## config.mk

```make
export PLATFORM = ihp-sg13g2
export DESIGN_NAME = tpu_loader
export DESIGN_NICKNAME = d
export VERILOG_FILES = /design/src/rtl/tpu_loader.sv
export SDC_FILE = /design/constraint.sdc
export NUM_CORES = 1
export LEC_CHECK = 0
export BUFFER_PORTS_ARGS = -buffer_cell sg13g2_buf_2
export CAP_MARGIN = 20
export CORE_MARGIN = 24
export CORE_UTILIZATION = 55
export CTS_BUF_LIST = sg13g2_buf_16
export DETAILED_ROUTE_END_ITERATION = 6
export MAX_ROUTING_LAYER = Metal4
export PLACE_DENSITY_LB_ADDON = 0.3
export SLEW_MARGIN = 20
export SYNTH_ARGS = -nofsm -noshare
export SYNTH_HDL_FRONTEND = slang
export SYNTH_SLANG_ARGS = --single-unit
```

## constraint.sdc

```tcl
create_clock -name clk -period 1.2 [get_ports clk]
set_input_delay 0.18 -clock clk [delete_from_list [all_inputs] [get_ports clk]]
set_output_delay 0.18 -clock clk [all_outputs]
set_load 0.03 [all_outputs]
```

## src/rtl/tpu_loader.sv

```systemverilog
// tpu_loader: streams a 4x4 A and a 4x4 W operand matrix (8-bit elements) into a
// systolic array, starts it, waits for completion, then reads out the 16 P
// elements as a valid/ready byte stream.
//
// Ports
//   clk, rst             : rising-edge clock, synchronous active-high reset
//   s_valid/s_ready/s_data : operand byte stream (A[0..15] then W[0..15], row-major)
//   m_valid/m_ready/m_data : result byte stream (P[0..15], row-major)
//   tpu_data_in, tpu_wr_addr, tpu_rd_addr, tpu_mem_acc, tpu_start : array controls
//   tpu_busy, tpu_data_out : array status and read data (read latency 1)
//   active               : high whenever a job is in progress
//   done                 : one-cycle pulse after the last P byte is accepted
module tpu_loader (
  input  logic       clk,
  input  logic       rst,
  input  logic       s_valid,
  input  logic [7:0] s_data,
  output logic       s_ready,
  output logic       m_valid,
  output logic [7:0] m_data,
  input  logic       m_ready,
  output logic [7:0] tpu_data_in,
  output logic [3:0] tpu_wr_addr,
  output logic [3:0] tpu_rd_addr,
  output logic [1:0] tpu_mem_acc,
  output logic       tpu_start,
  input  logic       tpu_busy,
  input  logic [7:0] tpu_data_out,
  output logic       active,
  output logic       done
);

  localparam logic [1:0] AccIdle = 2'b00;
  localparam logic [1:0] AccWrA  = 2'b01;
  localparam logic [1:0] AccWrW  = 2'b10;
  localparam logic [1:0] AccRdP  = 2'b11;

  typedef enum logic [3:0] {
    StIdle,
    StLoadA,
    StLoadW,
    StStart,
    StWaitHi,
    StWaitLo,
    StRdAddr,
    StRdCap,
    StSend
  } state_e;

  state_e     r_state;
  logic [3:0] r_idx;
  logic [2:0] r_guard;
  logic       r_s_ready;
  logic       r_m_valid;
  logic [7:0] r_m_data;
  logic [7:0] r_tpu_data_in;
  logic [3:0] r_wr_addr;
  logic [3:0] r_rd_addr;
  logic [1:0] r_mem_acc;
  logic       r_start;
  logic       r_active;
  logic       r_done;

  logic w_hs;

  // s_ready is only ever high in IDLE/LOAD_A/LOAD_W, so this is the operand handshake.
  assign w_hs = s_valid & r_s_ready;

  always_ff @(posedge clk) begin
    if (rst) begin
      r_state       <= StIdle;
      r_idx         <= 4'd0;
      r_guard       <= 3'd0;
      r_s_ready     <= 1'b1;
      r_m_valid     <= 1'b0;
      r_m_data      <= 8'd0;
      r_tpu_data_in <= 8'd0;
      r_wr_addr     <= 4'd0;
      r_rd_addr     <= 4'd0;
      r_mem_acc     <= AccIdle;
      r_start       <= 1'b0;
      r_active      <= 1'b0;
      r_done        <= 1'b0;
    end else begin
      // Single-cycle strobes default low each cycle.
      r_mem_acc <= AccIdle;
      r_start   <= 1'b0;
      r_done    <= 1'b0;

      unique case (r_state)
        StIdle, StLoadA, StLoadW: begin
          if (w_hs) begin
            r_tpu_data_in <= s_data;
            r_wr_addr     <= r_idx;
            r_idx         <= r_idx + 4'd1;
            r_mem_acc     <= (r_state == StLoadW) ? AccWrW : AccWrA;
            if (r_state == StIdle) begin
              r_state  <= StLoadA;
              r_active <= 1'b1;
            end else if (r_idx == 4'd15) begin
              if (r_state == StLoadA) begin
                r_state <= StLoadW;
              end else begin
                r_state   <= StStart;
                r_s_ready <= 1'b0;
              end
            end
          end
        end

        StStart: begin
          r_start <= 1'b1;
          r_guard <= 3'd0;
          r_state <= StWaitHi;
        end

        // The guard lets a job finish even if the array never raises busy.
        StWaitHi: begin
          if (tpu_busy || (r_guard == 3'd7)) begin
            r_guard <= 3'd0;
            r_state <= StWaitLo;
          end else begin
            r_guard <= r_guard + 3'd1;
          end
        end

        // The read strobe is registered on entry so it is visible during RD_ADDR itself.
        StWaitLo: begin
          if (!tpu_busy) begin
            r_idx     <= 4'd0;
            r_rd_addr <= 4'd0;
            r_mem_acc <= AccRdP;
            r_state   <= StRdAddr;
          end
        end

        StRdAddr: begin
          r_state <= StRdCap;
        end

        // Read data arrives one cycle after the address cycle; capturing it on entry
        // to SEND keeps m_valid high for every cycle spent in SEND.
        StRdCap: begin
          r_m_data  <= tpu_data_out;
          r_m_valid <= 1'b1;
          r_state   <= StSend;
        end

        StSend: begin
          if (m_ready) begin
            r_m_valid <= 1'b0;
            r_idx     <= r_idx + 4'd1;
            if (r_idx == 4'd15) begin
              r_state   <= StIdle;
              r_done    <= 1'b1;
              r_s_ready <= 1'b1;
              r_active  <= 1'b0;
            end else begin
              r_rd_addr <= r_idx + 4'd1;
              r_mem_acc <= AccRdP;
              r_state   <= StRdAddr;
            end
          end
        end

        default: begin
          r_state <= StIdle;
        end
      endcase
    end
  end

  assign s_ready     = r_s_ready;
  assign m_valid     = r_m_valid;
  assign m_data      = r_m_data;
  assign tpu_data_in = r_tpu_data_in;
  assign tpu_wr_addr = r_wr_addr;
  assign tpu_rd_addr = r_rd_addr;
  assign tpu_mem_acc = r_mem_acc;
  assign tpu_start   = r_start;
  assign active      = r_active;
  assign done        = r_done;

endmodule

```

# == Word level (Yosys, flattened, before mapping) ==
# Cells that the tools add are included.
# totals
regBits,42
inputBits,21
wordCells,95
# op_classes
add_sub_neg,2
n_eq_ne,21
n_mux,40
n_bitwise,3
reduce_logical,16
# ops
op,count
2-to-1 mux 4 bit,11
case mux 4 bit (7 select lines),1
!= test 2 bit (second input constant),10
== test 4 x 3 -> 1 bit (second input constant),4
2-to-1 mux 1 bit,14
case mux 4 bit (3 select lines),1
2-to-1 mux 2 bit,5
AND reduction 5 bit,2
== test 4 x 2 -> 1 bit (second input constant),2
== test 4 bit (second input constant),2
case mux 4 bit (2 select lines),1
AND reduction 4 bit,2
nonzero test 2 bit,4
AND reduction 7 bit,1
2-to-1 mux 3 bit,2
case mux 1 bit (2 select lines),3
case mux 2 bit (3 select lines),1
case mux 3 bit (2 select lines),1
OR reduction 3 bit,2
adder 4 x 1 -> 4 bit (second input constant),1
== test 4 x 1 -> 1 bit (second input constant),1
logical NOT 4 bit,1
AND reduction 2 bit,2
adder 3 x 1 -> 3 bit (second input constant),1
other kinds (6),7

# == Logic depth before layout (Yosys ltp) ==
# Gate-level depths: netlist of the first run.
# depth
word_depth,6
ltp_mapped,7

# == Least setup slack after synthesis of the first run ==
# No wires, ideal clock.
# synth_path
kind,register to register
start,reg r_state[0]
end,reg r_idx[3]
setup_ns,0.126
t_arrival_ns,0.969
setup_slack_ns,0.105
path_stages_with_launch,7
n_path_buf,1
cell_sequence,dfrbpq_1 -> mux2_1 -> o21ai_1 -> nand4_1 -> buf_4 -> or4_1 -> a21oi_1
# synth_via
elab_chain_len,4
elab_cells_between_ends,12
cone_classes,eq/ne: 7; mux: 1; reduce/logical: 4
# synth_lines
item,line,source
start: declaration,50,state_e r_state;
start signal: assignment,71,r_state <= StIdle;
start signal: assignment,98,r_state <= StLoadA;
start signal: assignment,102,r_state <= StLoadW;
== test 4 x 2 -> 1 bit (tied with other cells),90,unique case (r_state)
OR reduction 3 bit,90,
!= test 2 bit (no line) or nonzero test 3 bit (tied branches),--,
AND reduction 4 bit (no line),--,
end signal: assignment,95,r_idx <= r_idx + 4'd1;
end signal: assignment,152,r_idx <= r_idx + 4'd1;
end: declaration,51,logic [3:0] r_idx;
# Several ways; a longest one is shown, not always the timed one.
# A chain may end at the register's enable or synchronous reset.

# == Worst setup path in the final report of the first run ==
# layout_path
start,reg r_state[3]
end,reg r_idx[1]
# Same word-level chain as after synthesis.

==> results.cfg, run 1 <==
[drt]
first_pass_iters = 4
routed_wl_um = 8380
vias = 1947
drtAntennaViolNets = 0
drtIter0Drc = 106
via_per_inst = 5.26
drcViolationCount = 0
wl_per_cell_um = 22.6

[worst_setup_path]
end_kind = flip-flop
critPathTopFamily = simple AND/OR/NAND/NOR gates
path_max_fanout = 8
crit_chain = buf_1, nand3b_1, nand4_1, buf_2, o21ai_1, a21oi_2
worstPathRequired_ns = 1.23
critPathBufInv = 2
crit_path_start_kind = flip-flop
crit_arrival_ns = 1.22
criticalPathCategory = reg -> reg
slowest_delay_ns = 0.25
cp_slowest_cell = dfrbpq_1

[global_routing]
grtUsageTotal_pct = 9.02
grt_pass1_wl_um = 12900
grt_pass1_vias = 1976
grt-ovfl-total = 0
grt_max_degree = 9
antenna_found_initial = 0

[timing]
setup_tns_ns = 0
rsz0062_at_grt = yes
fin_crit_ns = 1.18
fanout_violations = 0
timing.final.crit_share_pct = 98.6
fin_skew_ns = 0.00102
relSlewSlack_pct = 91.5
setup_viol = 0
fmax_mhz = 845
hold_violations = 0
finalMaxSlewViolations = 0
tightest_slew_ns = 0.213

[clock_network]
cts_buffer_depth = 2
cts_sinks = 42
cts_tree = done
cts_buffers = 9
cts_hold_buf = 0
htreeDepth = 3
cts-root-buf = buf_16
clk_pin_slew_ns = 0.02
insertion_delay_ns = 0.16

[placement]
gp_congestion = 0.650
io_buffers = 51
dp_cells = 350
dp_hpwl_um = 6320
post_dp_cell_area_um2 = 4760

[worst_hold_path]
hold_path.class = in -> reg

[status]
status = finished clean

[cells_and_area]
seq_area_um2 = 2060
area_growth_pct = 33.1
fin_nets = 387
final_common_cell = buf_2
stdcell_count = 370
num_antenna_cells = 0
drive_gt1_share_pct = 22.7
final_cell_mix = buf_2, nand2_1, tiehi
fin_area_um2 = 5280
fillers = 296
multi_input_area_um2 = 1610

[logic_synthesis]
netlist_instances = 233
synthFlopType = dfrbpq_1
syn_avg_cell_area_um2 = 17.0
syn_area_um2 = 3960
yosysUniqueCellTypes = 37
ys_seq_area_share_pct = 51.9
synth-seq-cells = 42
ys.warnings.count = 1

[run]
maxCapViolCount = 0

[power]
total_power_mw = 4.01
cellLeakagePower_nw = 124
ir_worst_vdd_uv = 9190
p_per_area_nw_per_um2 = 760

[floorplan]
n_tap_cell = 0
die_w_um = 133
start_util_pct = 59.1
io_pins = 52
die-area_um2 = 17700
rows = 21
fp.dieH_um = 133
core_area_um2 = 6710
[sequential cells by signal, summed over array words and instances, names as in the netlist]
register,flops
tpu_data_in,8
m_data,8
tpu_mem_acc,2
r_idx,4
tpu_wr_addr,4
r_state,4
s_ready,1
tpu_start,1
active,1
done,1
r_guard,3
tpu_rd_addr,4
m_valid,1
[path summary, 6_finish.rpt]
kind | from | end | slack (ns) | depth (start not counted)
max | r_state[3] | r_idx[1] | 0.02 | 6
min | tpu_data_out[5] | m_data[5] | 0.19 | 3
max reg2reg | r_state[3] | r_idx[1] | 0.02 | 6
min reg2reg | m_data[3] | m_data[3] | 0.29 | 2
[per-stage QoR]
| step | utilization, % | hold slack [ns] | setup slack, ns |
|---|---|---|---|
| 3_3_place_gp | 70.9 | 0.275 | 0.0552 |
| 3_5_place_dp | 70.9 | 0.290 | 0.0163 |
| 4_1_cts | 77.5 | 0.179 | 0.00709 |
| 2_1_floorplan | - | 0.282 | 0.105 |
| 5_1_grt | 78.7 | 0.185 | -0.0796 |
| 6_report | 78.7 | 0.193 | 0.0162 |
[cell type report]
class	instances	share of cell area (%)
Clock buffer	9	7.74
Tie cell	42	5.78
Sequential cell	42	39.1
Clock inverter	6	0.619
Multi-Input combinational cell	169	30.5
Inverter	6	0.653
Timing Repair Buffer	96	15.6
[per-layer routing]
metal   global-route usage [%]  routed length, um  up-vias
Metal1                       -                  -     1053
Metal2                    18.2               4910      867
Metal3                    8.91               3350       27
Metal4                       0                121        0
Metal5                       -                  0        -
[repair_timing]
item,4_1_cts,5_1_grt
gates cloned,0,0
setup buffers,0,5
pin swaps,1,6
endpoints found under the setup margin,1,17
resized for setup,0,9
hold endpoints to repair,0,0
[worst register-to-register path, stage delays in order (launching register included)]
cell	delay [ns]
dfrbpq_1	0.25
buf_1	0.15
nand3b_1	0.22
nand4_1	0.11
buf_2	0.14
o21ai_1	0.10
a21oi_2	0.08
[where the power goes]
| group | internal [mW] | total, mW | switching [mW] |
|---|---|---|---|
| sequential | 1.98 | 2.01 | 0.0332 |
| clock | 1.10 | 1.55 | 0.449 |
| combinational | 0.193 | 0.445 | 0.251 |
| total | 3.28 | 4.01 | 0.733 |
[logic make-up (layout without fill, tap and decap cells)]
group,after synthesis,in the layout,share of synthesized area [%]
simple gates,111,111,25.4
compound gates,51,51,12.2
flops,42,42,51.9
buf+inv,21,117,7.51
xor+xnor,4,4,1.46
mux,3,3,1.37
other cells,1,42,0.183
[cells in the mapped netlist (2+ instances only)]
| cell | number | area, um2 |
|---|---|---|
| nand2_1 | 52 | 377 |
| dfrbpq_1 | 42 | 2060 |
| a21oi_1 | 37 | 336 |
| o21ai_1 | 9 | 81.6 |
| nand3_1 | 8 | 72.6 |
| nand2b_1 | 7 | 63.5 |
| nor2_1 | 7 | 50.8 |
| or3_1 | 7 | 88.9 |
| inv_1 | 6 | 32.7 |
| buf_1 | 5 | 36.3 |
| or4_1 | 5 | 72.6 |
| nor2b_1 | 4 | 36.3 |
| a21oi_2 | 3 | 43.5 |
| buf_4 | 3 | 43.5 |
| buf_8 | 3 | 70.8 |
| mux2_1 | 3 | 54.4 |
| nand3b_1 | 3 | 38.1 |
| nand4_1 | 3 | 32.7 |
| nor3_1 | 3 | 27.2 |
| xor2_1 | 3 | 43.5 |
| buf_16 | 2 | 90.7 |
| nor3_2 | 2 | 32.7 |
| nor4_1 | 2 | 21.8 |
(Power assumes the default switching activity.)
==> run 2: changes to the inputs <==
--- a/config.mk
+++ b/config.mk
@@ -5,6 +5,7 @@
 export SDC_FILE = /design/constraint.sdc
 export NUM_CORES = 1
 export LEC_CHECK = 0
+export ABC_CLOCK_PERIOD_IN_PS = 1200
 export BUFFER_PORTS_ARGS = -buffer_cell sg13g2_buf_2
 export CAP_MARGIN = 20
 export CORE_MARGIN = 24
@@ -13,6 +14,7 @@
 export DETAILED_ROUTE_END_ITERATION = 6
 export MAX_ROUTING_LAYER = Metal4
 export PLACE_DENSITY_LB_ADDON = 0.3
+export SETUP_SLACK_MARGIN = 0.2
 export SLEW_MARGIN = 20
 export SYNTH_ARGS = -nofsm -noshare
 export SYNTH_HDL_FRONTEND = slang
==> results.cfg, run 2 (synthesis gave the netlist of run 1 again) <==
[drt]
drtIter0Drc = 164
via_per_inst = 5.65
drcViolationCount = 0
vias = 2170
first_pass_iters = 4
wl_per_cell_um = 25.2
routed_wl_um = 9700
drtAntennaViolNets = 0

[timing]
tightest_slew_ns = 0.239
relSlewSlack_pct = 90.5
fin_skew_ns = 0.00772
rsz0062_at_grt = yes
finalMaxSlewViolations = 0
hold_violations = 0
setup_viol = 0
fmax_mhz = 837
fin_crit_ns = 1.19
timing.final.crit_share_pct = 99.5
hold_ws_ns = 0.192
fanout_violations = 0
layout_setup_ws_ns = 0.00548

[worst_setup_path]
end_kind = flip-flop
crit_arrival_ns = 1.23
crit_path_start_kind = flip-flop
criticalPathCategory = reg -> reg
worstPathRequired_ns = 1.24
path_max_fanout = 8
ff2ff_path_depth = 6

[global_routing]
busiest_layer = Metal2
grt_pass1_wl_um = 13300
grt_max_degree = 9
grtUsagemetal4_pct = 0
grtUsageTotal_pct = 9.36
grt_use_metal3_pct = 8.95
grt-ovfl-total = 0
grt_pass1_vias = 2002
metal2_usage_pct = 19.3
antenna_found_initial = 0

[placement]
dp_cells = 342
gp_congestion = 0.646
post_dp_cell_area_um2 = 4730
io_buffers = 51
dp_hpwl_um = 6250
dp_slack_ns = 0.0514

[worst_hold_path]
min_path_cells = 3
hold_path.class = in -> reg

[status]
status = finished clean

[cells_and_area]
final_common_cell = buf_2
stdcell_count = 384
fin_nets = 400
num_antenna_cells = 0
area_growth_pct = 44.6
final_cell_mix = buf_2, tiehi, dfrbpq_1
drive_gt1_share_pct = 38.0
fin_area_um2 = 5730

[clock_network]
cts_tree = done
insertion_delay_ns = 0.16
cts_sinks = 42
cts_buffers = 9
cts_buffer_depth = 2
cts_hold_buf = 0
clk_pin_slew_ns = 0.02
htreeDepth = 3
cts-root-buf = buf_16

[floorplan]
n_tap_cell = 0
die_w_um = 133
start_util_pct = 59.1
fp.dieH_um = 133
rows = 21
io_pins = 52
core_area_um2 = 6710
die-area_um2 = 17700

[power]
cellLeakagePower_nw = 113
ir_worst_vdd_uv = 4570
total_power_mw = 4.09
p_per_area_nw_per_um2 = 713

[run]
maxCapViolCount = 0
-- run 2: changes by cell type in the layout (fill, tap and decap cells not counted), moves of 2 or more --
| cell | change |
|---|---|
| nor2_1 | -3 |
| nand2_1 | -29 |
| inv_1 | +2 |
| a21oi_2 | +14 |
| nor2_2 | +3 |
| buf_8 | +8 |
| nand2_2 | +29 |
| a21oi_1 | -14 |
| buf_2 | +4 |
-- run 2: where the power goes --
group	internal, mW	switching, mW
Clock	1.11	0.459
Sequential	1.98	0.0384
Combinational	0.217	0.287
-- run 2: final cells by class --
type,count,area (um2)
Clock buffer,9,408
Clock inverter,7,38.1
Fill cell,221,973
Inverter,6,32.7
Multi-Input combinational cell,169,1820
Sequential cell,42,2060
Tie cell,42,305
Timing Repair Buffer,109,1070
-- run 2: worst paths after layout --
kind | startpoint | end | slack, ns
max | r_state[0] | r_idx[3] | 0.005
min reg2reg | active | active | 0.30
max reg2reg | r_state[0] | r_idx[3] | 0.005
min | tpu_data_out[0] | m_data[0] | 0.19
-- run 2: through the flow --
| step | TNS, ns | util, % |
|---|---|---|
| after floorplan | 0 | - |
| after global placement | 0 | 70.5 |
| after detailed placement | 0 | 70.5 |
| after CTS | 0 | 80.1 |
| after global routing | -0.0779 | 85.5 |
| final | 0 | 85.5 |
-- run 2: repair_timing --
item	4_1_cts	5_1_grt
pin swaps	10	25
setup buffers	16	10
gates resized for setup	17	59
endpoints found under the setup margin	34	38
-- run 2: worst max-delay path, cell delays in order (launching register included) --
cell	delay [ns]
dfrbpq_2	0.23
mux2_1	0.19
o21ai_1	0.14
nand4_1	0.14
buf_2	0.14
or4_1	0.18
a21oi_2	0.06
-- run 2: metal layers --
metal / up-vias / routed length (um)
Metal1: 1080 / -
Metal2: 1031 / 5620
Metal3: 59 / 3730
Metal4: 0 / 343
Metal5: - / 0
